`src/rtl/if_pc_redirect.sv`:
```
// IF-stage PC unit and IF/ID pipeline register. Branch/jump decisions made in
// ID redirect fetch with no delay slot; the instruction fetched behind them is squashed.
module if_pc_redirect #(
  parameter logic [31:0] RESET_PC  = 32'h0000_0000,
  parameter logic [31:0] NOP_INSTR = 32'h0000_0000
) (
  input  logic        i_clk,
  input  logic        i_rst,
  input  logic [31:0] i_imem_rdata,
  input  logic        i_imem_ready,
  input  logic        i_stall,
  input  logic        i_con_ifbranch,
  input  logic        i_con_jump,
  input  logic        i_con_jr,
  input  logic [15:0] i_imm16,
  input  logic [25:0] i_jaddr26,
  input  logic [31:0] i_data_rs,
  output logic [31:0] o_imem_addr,
  output logic [31:0] o_instr_id,
  output logic [31:0] o_pc4_id,
  output logic        o_id_valid,
  output logic        o_redirect,
  output logic [15:0] o_redirect_cnt
);

  localparam int unsigned XLEN  = 32;
  localparam int unsigned CNT_W = 16;

  logic [XLEN-1:0]  pc_q,    pc_d;
  logic [XLEN-1:0]  instr_q, instr_d;
  logic [XLEN-1:0]  pc4id_q, pc4id_d;
  logic             valid_q, valid_d;
  logic [CNT_W-1:0] cnt_q,   cnt_d;

  logic             req;
  logic             redirect_c;
  logic [XLEN-1:0]  target;
  logic [XLEN-1:0]  pc_plus4;
  logic [XLEN-1:0]  br_offset;

  // Redirect target selection: jr beats jump beats branch.
  always_comb begin
    br_offset = {{14{i_imm16[15]}}, i_imm16, 2'b00};
    pc_plus4  = pc_q + XLEN'(4);
    req       = valid_q & (i_con_ifbranch | i_con_jump | i_con_jr);
    if (i_con_jr) begin
      target = i_data_rs;
    end else if (i_con_jump) begin
      target = {pc4id_q[31:28], i_jaddr26, 2'b00};
    end else begin
      target = pc4id_q + br_offset;
    end
  end

  // Next-state: stall > redirect > fetch bubble > normal advance.
  always_comb begin
    pc_d       = pc_q;
    instr_d    = instr_q;
    pc4id_d    = pc4id_q;
    valid_d    = valid_q;
    cnt_d      = cnt_q;
    redirect_c = 1'b0;
    if (!i_stall) begin
      if (req) begin
        pc_d       = target;
        instr_d    = NOP_INSTR;
        valid_d    = 1'b0;
        redirect_c = ~i_rst;
        if (cnt_q != {CNT_W{1'b1}}) begin
          cnt_d = cnt_q + CNT_W'(1);
        end
      end else if (!i_imem_ready) begin
        instr_d = NOP_INSTR;
        valid_d = 1'b0;
      end else begin
        pc_d    = pc_plus4;
        instr_d = i_imem_rdata;
        pc4id_d = pc_plus4;
        valid_d = 1'b1;
      end
    end
  end

  always_ff @(posedge i_clk) begin
    if (i_rst) begin
      pc_q    <= RESET_PC;
      instr_q <= NOP_INSTR;
      pc4id_q <= '0;
      valid_q <= 1'b0;
      cnt_q   <= '0;
    end else begin
      pc_q    <= pc_d;
      instr_q <= instr_d;
      pc4id_q <= pc4id_d;
      valid_q <= valid_d;
      cnt_q   <= cnt_d;
    end
  end

  assign o_imem_addr    = pc_q;
  assign o_instr_id     = instr_q;
  assign o_pc4_id       = pc4id_q;
  assign o_id_valid     = valid_q;
  assign o_redirect     = redirect_c;
  assign o_redirect_cnt = cnt_q;

endmodule
```
`config.mk`:
```
export PLATFORM = ihp-sg13g2
export DESIGN_NAME = if_pc_redirect
export DESIGN_NICKNAME = d
export VERILOG_FILES = /design/src/rtl/if_pc_redirect.sv
export SDC_FILE = /design/constraint.sdc
export NUM_CORES = 1
export LEC_CHECK = 0
export ABC_AREA = 1
export ABC_CLOCK_PERIOD_IN_PS = 3400
export BUFFER_PORTS_ARGS = -buffer_cell sg13g2_buf_2
export CORE_MARGIN = 20
export CORE_UTILIZATION = 54
export DETAILED_ROUTE_END_ITERATION = 8
export MAX_ROUTING_LAYER = Metal4
export PLACE_DENSITY = 0.91
export SLEW_MARGIN = 40
export SYNTH_ARGS = -nofsm -noshare
export SYNTH_HDL_FRONTEND = slang
export SYNTH_SLANG_ARGS = --single-unit
```
`constraint.sdc`:
```
create_clock -name i_clk -period 3.4 [get_ports i_clk]
set_input_delay 0.68 -clock i_clk [delete_from_list [all_inputs] [get_ports i_clk]]
set_output_delay 0.68 -clock i_clk [all_outputs]
set_load 0.1 [all_outputs]
```
==> results of run 1 <==
power breakdown:
part | internal (W) | switching (W) | total, W
Combinational | 0.000179 | 0.000481 | 0.000660
Sequential | 0.00189 | 0.0000462 | 0.00193
Clock | 0.00140 | 0.000554 | 0.00196
per-layer routing:
| metal | GRT usage | share of wire | vias to the layer above |
|---|---|---|---|
| Metal1 | - | - | 3934 |
| Metal2 | 0.288 | 0.49 | 3353 |
| Metal4 | 0.00251 | 0.044 | 0 |
| Metal5 | - | 0 | - |
| Metal3 | 0.199 | 0.47 | 272 |
per-stage QoR:
stage	utilization	instances	setup WS, ps	total power [W]
2_1_floorplan	-	1045	285	0.00241
3_3_place_gp	0.680	1290	416	0.00258
3_5_place_dp	0.680	1290	334	0.00259
4_1_cts	0.748	1354	285	0.00455
5_1_grt	0.748	1354	46.1	0.00469
6_report	0.748	1354	280	0.00455
registers in the layout, indices dropped and copies added (netlist names):
name	count
o_imem_addr	32
o_instr_id	32
o_pc4_id	32
o_redirect_cnt	16
o_id_valid	1
logic make-up (layout without fill, tap and decap cells):
family	after synthesis	count (layout)
and+or+nand+nor	284	284
other	1	113
AOI/OAI and AO/OA	317	317
buffers and inverters	161	470
DFF	113	113
xor gates and xnor gates	57	57
critical path: cells and delay by family, from the launching register on:
kind / cells / cell delay (ps)
AO/OA/AOI/OAI: 2 / 170
flip-flops: 1 / 230
XOR/XNOR: 1 / 130
AND/OR/NAND/NOR: 22 / 2500
area by class of cell:
| class | instances | area [µm²] |
|---|---|---|
| Multi-Input combinational cell | 658 | 6210 |
| Clock buffer | 49 | 1500 |
| Tie cell | 113 | 820 |
| Inverter | 105 | 577 |
| Timing Repair Buffer | 301 | 2650 |
| Sequential cell | 113 | 5540 |
| Fill cell | 1071 | 5850 |
| Clock inverter | 15 | 81.6 |
cell usage after synthesis (2+ instances only):
| library cell | number | area (µm²) |
|---|---|---|
| nand2_2 | 7 | 76.2 |
| nand2_1 | 88 | 639 |
| dfrbpq_1 | 113 | 5540 |
| a21o_1 | 17 | 216 |
| nor2b_2 | 2 | 25.4 |
| buf_8 | 4 | 94.3 |
| a22oi_1 | 34 | 369 |
| nor2_2 | 8 | 87.1 |
| xor2_1 | 23 | 334 |
| inv_1 | 104 | 566 |
| a221oi_1 | 14 | 203 |
| a21oi_2 | 4 | 58.1 |
| nor2b_1 | 21 | 191 |
| nand2b_1 | 6 | 54.4 |
| buf_1 | 50 | 363 |
| nor3_1 | 18 | 163 |
| or2_1 | 3 | 27.2 |
| xnor2_1 | 34 | 494 |
| nor2_1 | 100 | 726 |
| o21ai_1 | 115 | 1040 |
| a21oi_1 | 133 | 1210 |
| and2_1 | 6 | 54.4 |
| nand3_1 | 19 | 172 |
| nand4_1 | 4 | 43.5 |
worst max-delay path by stage:
| stage | from | endpoint | cells past startpoint |
|---|---|---|---|
| global route | o_imem_addr[3] | o_imem_addr[31] | 25 |
| global placement | i_imm16[0] | o_imem_addr[30] | 31 |
| floorplan | o_imem_addr[3] | o_imem_addr[31] | 25 |
| finish | o_imem_addr[3] | o_imem_addr[31] | 25 |
| detailed placement | i_imm16[0] | o_imem_addr[30] | 31 |
| CTS | o_imem_addr[3] | o_imem_addr[31] | 25 |
==> flow_metrics.tcl, run 1 <==
set metrics [dict create \
    grt_pass1_wl_um 51400 \
    cts_setup_buffers 0 \
    die_x_um 194 \
    fp.coreArea_um2 23200 \
    netlist_area_um2 12800 \
    tightest_slew_ps 483 \
    drive_above_1_share 0.221 \
    clk_latency_ps 370 \
    cts-root-buf "buf_8" \
    setup_viol_count_final 0 \
    leakagePower_nw 486 \
    final.setup.tns_ps 0 \
    hold_viol 0 \
    die_y_um 194 \
    r2r_slack_ps 280 \
    ctsHtreeMaxLevel 5 \
    wl_um 34100 \
    rsz0062_at_grt "no" \
    synth_compound_gate_area_share 0.242 \
    die-area_um2 37600 \
    synthFlopType "dfrbpq_1" \
    cp_common_cell "nor2_2" \
    wirelength_metal2_um 16500 \
    clockBufferDepth 3 \
    clock-sinks 113 \
    reg2reg_from "o_imem_addr[3]" \
    hold_path.class "register to register" \
    yosys.cell_types.count 30 \
    drc 0 \
    start_kind "register" \
    hold_ws_ps 308 \
    yosys_warnings 1 \
    hold_buffers 0 \
    finClkSkew_ps 5.04 \
    wl_metal4_um 1500 \
    gp_congestion 0.773 \
    synthSimpleGateAreaFrac 0.178 \
    nets 1454 \
    core.rowCount 40 \
    cts_made_buffers 49 \
    muxShareOfSynthArea 0 \
    layout_min_cycle_time_ps 3120 \
    drv_fanout 1 \
    wl_per_cell_um 25.2 \
    ant_nets 0 \
    pin_count 227 \
    final_max_slew_viol_count 0 \
    overflow 0 \
    ys_ff_latch 113 \
    synth_xor_area_frac 0.0646 \
    violations "max-fanout violations" \
    crit_path_max_fanout 5 \
    worstPathArrival_ps 3360 \
    synth_comb_area_leader "compound AO/OA/AOI/OAI gates" \
    grt_max_degree 17 \
    track_usage 0.166 \
    outcome "complete, but fails checks" \
    r2r_end "o_imem_addr[31]" \
    drt_iter0_markers 365 \
    rr_worst_depth 25 \
    via_count 7559 \
    fmaxAchievable_mhz 321 \
    cts_tree "built" \
    antenna_found_initial 0 \
    start_util 0.552 \
    powerDensity_nw_per_um2 262 \
    worstSetupEndpointType "register" \
    layout_common_cells "buf_2, a21oi_1, inv_1" \
    hp-start "o_imem_addr[0]" \
    dr_wl_metal3_um 16100 \
    final_common_cell "buf_2" \
    n_tap_cell 0 \
    grt_pass1_vias 7547 \
    crit_required_ps 3640 \
    port_buffers 226 \
    cts_resized 0 \
    dr.pass1.iters 5 \
    slowest_delay_ps 230 \
    stdcell_area_um2 17400 \
    cp_slowest_cell "dfrbpq_1" \
    timing.slew.headroom 0.807 \
    max-cap-violations 0 \
    place_area_um2 15800 \
    postSynthCellCount 933 \
    clk_pin_slew_ps 20 \
    holdPathEnd "o_pc4_id[0]" \
    area_growth_pct 35.6 \
    dpl.hpwl_um 27000 \
    peakVddDrop_mv 8.71 \
    criticalPathCategory "register to register" \
    fin_crit_sh 0.918 \
    ys_seq_area_frac 0.432 \
    vias_per_cell 5.58 \
    diodes 0 \
    syn-mean-instance-area_um2 13.7 \
    holdPathStages 2 \
]
Power figures use the tool's default switching activity.
==> run 2, diff against run 1 <==
--- a/config.mk
+++ b/config.mk
@@ -6,7 +6,7 @@
 export NUM_CORES = 1
 export LEC_CHECK = 0
 export ABC_AREA = 1
-export ABC_CLOCK_PERIOD_IN_PS = 3400
+export ABC_CLOCK_PERIOD_IN_PS = 3000
 export BUFFER_PORTS_ARGS = -buffer_cell sg13g2_buf_2
 export CORE_MARGIN = 20
 export CORE_UTILIZATION = 54
@@ -17,3 +17,4 @@
 export SYNTH_ARGS = -nofsm -noshare
 export SYNTH_HDL_FRONTEND = slang
 export SYNTH_SLANG_ARGS = --single-unit
+export TNS_END_PERCENT = 100
==> constraint.sdc (replaced) <==
create_clock -name i_clk -period 3 [get_ports i_clk]
set_input_delay 0.6 -clock i_clk [delete_from_list [all_inputs] [get_ports i_clk]]
set_output_delay 0.6 -clock i_clk [all_outputs]
set_load 0.1 [all_outputs]
==> flow_metrics.tcl, run 2 (same netlist as run 1, synthesis figures left out) <==
set metrics [dict create \
    crit_family "simple AND/OR/NAND/NOR gates" \
    layout_min_cycle_time_ps 3090 \
    tightest_slew_ps 484 \
    powerDensity_nw_per_um2 294 \
    overflow 0 \
    crit_buf_inv 14 \
    preCtsSetupSlack_ps -39.9 \
    grt_use_metal4 0.00407 \
    cts_made_buffers 49 \
    outcome "complete, but fails checks" \
    core.rowCount 40 \
    drc 0 \
    slowest_delay_ps 210 \
    via_count 7895 \
    start_util 0.552 \
    cp_slowest_cell "dfrbpq_2" \
    pin_count 227 \
    final_common_cell "buf_2" \
    drv_fanout 1 \
    hold_buffers 0 \
    setup_viol_count_final 1 \
    clock-sinks 113 \
    leakagePower_nw 482 \
    cts-root-buf "buf_8" \
    worst_slack_ps -89.5 \
    drt_iter0_markers 674 \
    grt_util_metal3 0.198 \
    nets 1483 \
    cts_tree "built" \
    grt_pass1_vias 7686 \
    violations "max-fanout violations, negative setup slack" \
    worstPathArrival_ps 3310 \
    vias_per_cell 5.71 \
    hold_path.class "register to register" \
    fmaxAchievable_mhz 324 \
    crit_path_max_fanout 5 \
    finClkSkew_ps 5.08 \
    fill_cells 1018 \
    ctsHtreeMaxLevel 5 \
    wl_um 35300 \
    max-cap-violations 0 \
    die-area_um2 37600 \
    clockBufferDepth 3 \
    grt_pass1_wl_um 51500 \
    track_usage 0.166 \
    clk_pin_slew_ps 20 \
    diodes 0 \
    gp_congestion 0.777 \
    peakVddDrop_mv 13.5 \
    layout_common_cells "buf_2, a21oi_1, inv_1" \
    dr.pass1.iters 5 \
    port_buffers 226 \
    layoutNonFillerInstCount 1383 \
    clk_latency_ps 360 \
    start_kind "register" \
    cp_common_cell "buf_1" \
    criticalPathCategory "register to register" \
    crit_required_ps 3220 \
    die_x_um 194 \
    metal2_usage 0.287 \
    dpl.hpwl_um 27300 \
    grt_busiest_layer "Metal2" \
    dp.cells 1290 \
    ant_nets 0 \
    grt_max_degree 17 \
    area_growth_pct 37.2 \
    cts_resized 0 \
    worstSetupEndpointType "register" \
    fin_crit_sh 1.03 \
    hold_viol 0 \
    wl_per_cell_um 25.5 \
    antenna_found_initial 0 \
    fp.coreArea_um2 23200 \
    drive_above_1_share 0.220 \
    die_y_um 194 \
    n_tap_cell 0 \
    timing.slew.headroom 0.807 \
    final_max_slew_viol_count 0 \
]
## run 2: cell types whose count changed in the layout (fill, tap and decap cells not counted)
cell	before	now
buf_2	225	228
dfrbpq_2	0	3
buf_1	74	101
buf_8	34	33
dfrbpq_1	113	110
## run 2: timing repair
action | in CTS | in global routing
pin swaps | 0 | 6
endpoints found under the hold margin | 0 | 0
setup buffers | 2 | 27
setup endpoints to repair | 2 | 10
## run 2: final cells by class
| type | instances | area, µm² | area share |
|---|---|---|---|
| clock buffers | 49 | 1500 | 0.0856 |
| tie cells | 113 | 820 | 0.0466 |
| inverters | 105 | 577 | 0.0328 |
| multi-input cells | 658 | 6210 | 0.353 |
| clock inverters | 15 | 81.6 | 0.00464 |
| repair buffers | 330 | 2850 | 0.162 |
| flip-flops and latches | 113 | 5540 | 0.315 |
## run 2: worst paths after layout
check                 startpoint         endpoint  slack (ps)  depth (start not counted)
hold / removal    o_imem_addr[0]      o_pc4_id[0]         310                          2
setup / recovery  o_imem_addr[2]  o_imem_addr[19]         -90                         31
hold reg to reg   o_imem_addr[0]      o_pc4_id[0]         310                          2
setup reg to reg  o_imem_addr[2]  o_imem_addr[19]         -90                         31
## run 2: layer usage
metal / wire (µm) / up-vias
Metal5: 0 / -
Metal4: 2350 / 0
Metal3: 16100 / 415
Metal2: 16900 / 3502
Metal1: - / 3978
## run 2: tightest hold or removal path, stage by stage, from the launching register on
cell	delay, ps
dfrbpq_1	190
inv_1	40
a21oi_1	50
## run 2: where the power goes
part           internal, W  switching, W
registers          0.00214     0.0000538
clock network      0.00159      0.000629
logic             0.000203      0.000549
total              0.00393       0.00123
## run 2: stage by stage
step / utilization / TNS [ps] / hold slack [ps] / total power [W] / instance area [µm²]
2_1_floorplan: - / 0 / 275 / 0.00273 / 13600
4_1_cts: 0.749 / 0 / 306 / 0.00516 / 17400
3_3_place_gp: 0.680 / 0 / 285 / 0.00292 / 15800
3_5_place_dp: 0.680 / -39.9 / 301 / 0.00294 / 15800
5_1_grt: 0.757 / -793 / 324 / 0.00531 / 17600
6_report: 0.757 / -89.5 / 310 / 0.00517 / 17600
==> run 3, diff against run 2 <==
--- a/config.mk
+++ b/config.mk
@@ -7,7 +7,7 @@
 export LEC_CHECK = 0
 export ABC_AREA = 1
 export ABC_CLOCK_PERIOD_IN_PS = 3000
-export BUFFER_PORTS_ARGS = -buffer_cell sg13g2_buf_2
+export BUFFER_PORTS_ARGS = -buffer_cell sg13g2_buf_4
 export CORE_MARGIN = 20
 export CORE_UTILIZATION = 54
 export DETAILED_ROUTE_END_ITERATION = 8
==> flow_metrics.tcl, run 3 (same netlist as run 1, synthesis figures left out) <==
set metrics [dict create \
    drc 0 \
    drt_iter0_markers 667 \
    r2r_slack_ps 100 \
    die-area_um2 37600 \
    layout_min_cycle_time_ps 2900 \
    gp_congestion 0.774 \
    cp_slowest_cell "dfrbpq_2" \
    pin_count 227 \
    p_int_w 0.00400 \
    worst_slack_ps 101 \
    fill_cells 924 \
    tightest_slew_ps 334 \
    slowest_delay_ps 200 \
    via_count 7873 \
    pwr-share-clk 0.424 \
    clk_pin_slew_ps 20 \
    port_buffers 226 \
    final_common_cell "buf_4" \
    start_kind "register" \
    comb_power_share 0.156 \
    overflow 0 \
    ctsHtreeMaxLevel 5 \
    nets 1474 \
    start_util 0.552 \
    cts-root-buf "buf_8" \
    drv_fanout 1 \
    fmaxAchievable_mhz 345 \
    leakagePower_nw 447 \
    grt_pass1_vias 7653 \
    multi_input_area_um2 6210 \
    dp.cells 1289 \
    worstSetupStartpoint "o_imem_addr[3]" \
    wl_um 36000 \
    crit_buf_inv 2 \
    finalPower_w 0.00524 \
    layoutNonFillerInstCount 1374 \
    track_usage 0.175 \
    criticalPathCategory "register to register" \
    grt_max_degree 17 \
    clk_latency_ps 370 \
    clock-sinks 113 \
    crit_family "simple AND/OR/NAND/NOR gates" \
    reg2reg_from "o_imem_addr[3]" \
    drive_above_1_share 0.220 \
    dr.pass1.iters 5 \
    hold_viol 0 \
    timing.slew.headroom 0.867 \
    holdPathStages 2 \
    preCtsSetupSlack_ps -0.939 \
    p_seq_frac 0.419 \
    cp_common_cell "nor2_2" \
    fp.coreArea_um2 23200 \
    wl_per_cell_um 26.2 \
    worstSetupEndpointType "register" \
    die_x_um 194 \
    layout_common_cells "buf_4, a21oi_1, inv_1" \
    switching_power_w 0.00124 \
    r2r_end "o_imem_addr[29]" \
    crit_cells 25 \
    n_tap_cell 0 \
    outcome "complete, but fails checks" \
    clockBufferDepth 3 \
    vias_per_cell 5.73 \
    crit_end "o_imem_addr[29]" \
    final.setup.tns_ps 0 \
    cts_made_buffers 49 \
    crit_required_ps 3230 \
    violations "max-fanout violations" \
    final_max_slew_viol_count 0 \
    grt_pass1_wl_um 53600 \
    worstPathArrival_ps 3130 \
    finClkSkew_ps 6.06 \
    max-cap-violations 0 \
    seq_area_um2 5540 \
    peakVddDrop_mv 11.7 \
    diodes 0 \
    dpl.hpwl_um 28000 \
    antenna_found_initial 0 \
    setup_viol_count_final 0 \
    area_growth_pct 46.0 \
    switching_share 0.237 \
    crit_path_max_fanout 5 \
    hold_ws_ps 307 \
    cts_tree "built" \
    core.rowCount 40 \
    fin_crit_sh 0.966 \
    powerDensity_nw_per_um2 280 \
    hold_path.class "register to register" \
    ant_nets 0 \
    die_y_um 194 \
    rr_worst_depth 25 \
]
[run 3: cell types whose count changed in the layout (fill, tap and decap cells not counted)]
cell	delta
buf_1	-6
buf_16	-1
buf_2	-228
buf_4	+226
nand2_1	-1
nand2_2	+1
[run 3: worst min-delay path, cell delays in order, from the launching register on]
cell	delay (ps)
dfrbpq_1	190
a21oi_1	50
nor2_1	40
[run 3: worst min path at each step]
stage | start | slack, ps | to
final | o_redirect_cnt[15] | 310 | o_redirect_cnt[15]
after CTS | o_redirect_cnt[15] | 310 | o_redirect_cnt[15]
after global routing | o_redirect_cnt[15] | 330 | o_redirect_cnt[15]
after detailed placement | o_redirect_cnt[15] | 300 | o_redirect_cnt[15]
after global placement | o_redirect_cnt[15] | 290 | o_redirect_cnt[15]
after floorplan | o_imem_addr[0] | 280 | o_pc4_id[0]
[run 3: what timing repair did]
| item | 4_1_cts | 5_1_grt |
|---|---|---|
| pin swaps | 0 | 12 |
| resized for setup | 0 | 1 |
| setup endpoints to repair | 3 | 6 |
| hold buffers | 0 | 0 |
| setup buffers | 2 | 19 |
| hold endpoints to repair | 0 | 0 |
[run 3: cell type report]
type	count	area share
clock buffer	49	0.0804
tie	113	0.0438
inverter	105	0.0308
sequential	113	0.296
timing repair buffer	321	0.212
multi-input combinational	658	0.332
clock inverter	15	0.00436
[run 3: through the flow]
step            util  area, µm²
4_1_cts        0.799      18600
5_1_grt        0.806      18700
6_report       0.806      18700
3_3_place_gp   0.731      17000
3_5_place_dp   0.731      17000
2_1_floorplan      -      13600
[run 3: power by group through the flow]
stage | combinational [W] | clock (W) | sequential, W
after floorplan | 0.000291 | 0 | 0.00244
after global placement | 0.000784 | 0 | 0.00220
after detailed placement | 0.000798 | 0 | 0.00221
after CTS | 0.000807 | 0.00223 | 0.00219
after global routing | 0.000872 | 0.00232 | 0.00220
final | 0.000819 | 0.00222 | 0.00219
[run 3: per-layer routing]
| layer | share of wire | track usage | routed length [µm] |
|---|---|---|---|
| Metal2 | 0.49 | 0.310 | 17700 |
| Metal3 | 0.45 | 0.200 | 16100 |
| Metal4 | 0.059 | 0.00682 | 2110 |
| Metal5 | 0 | - | 0 |
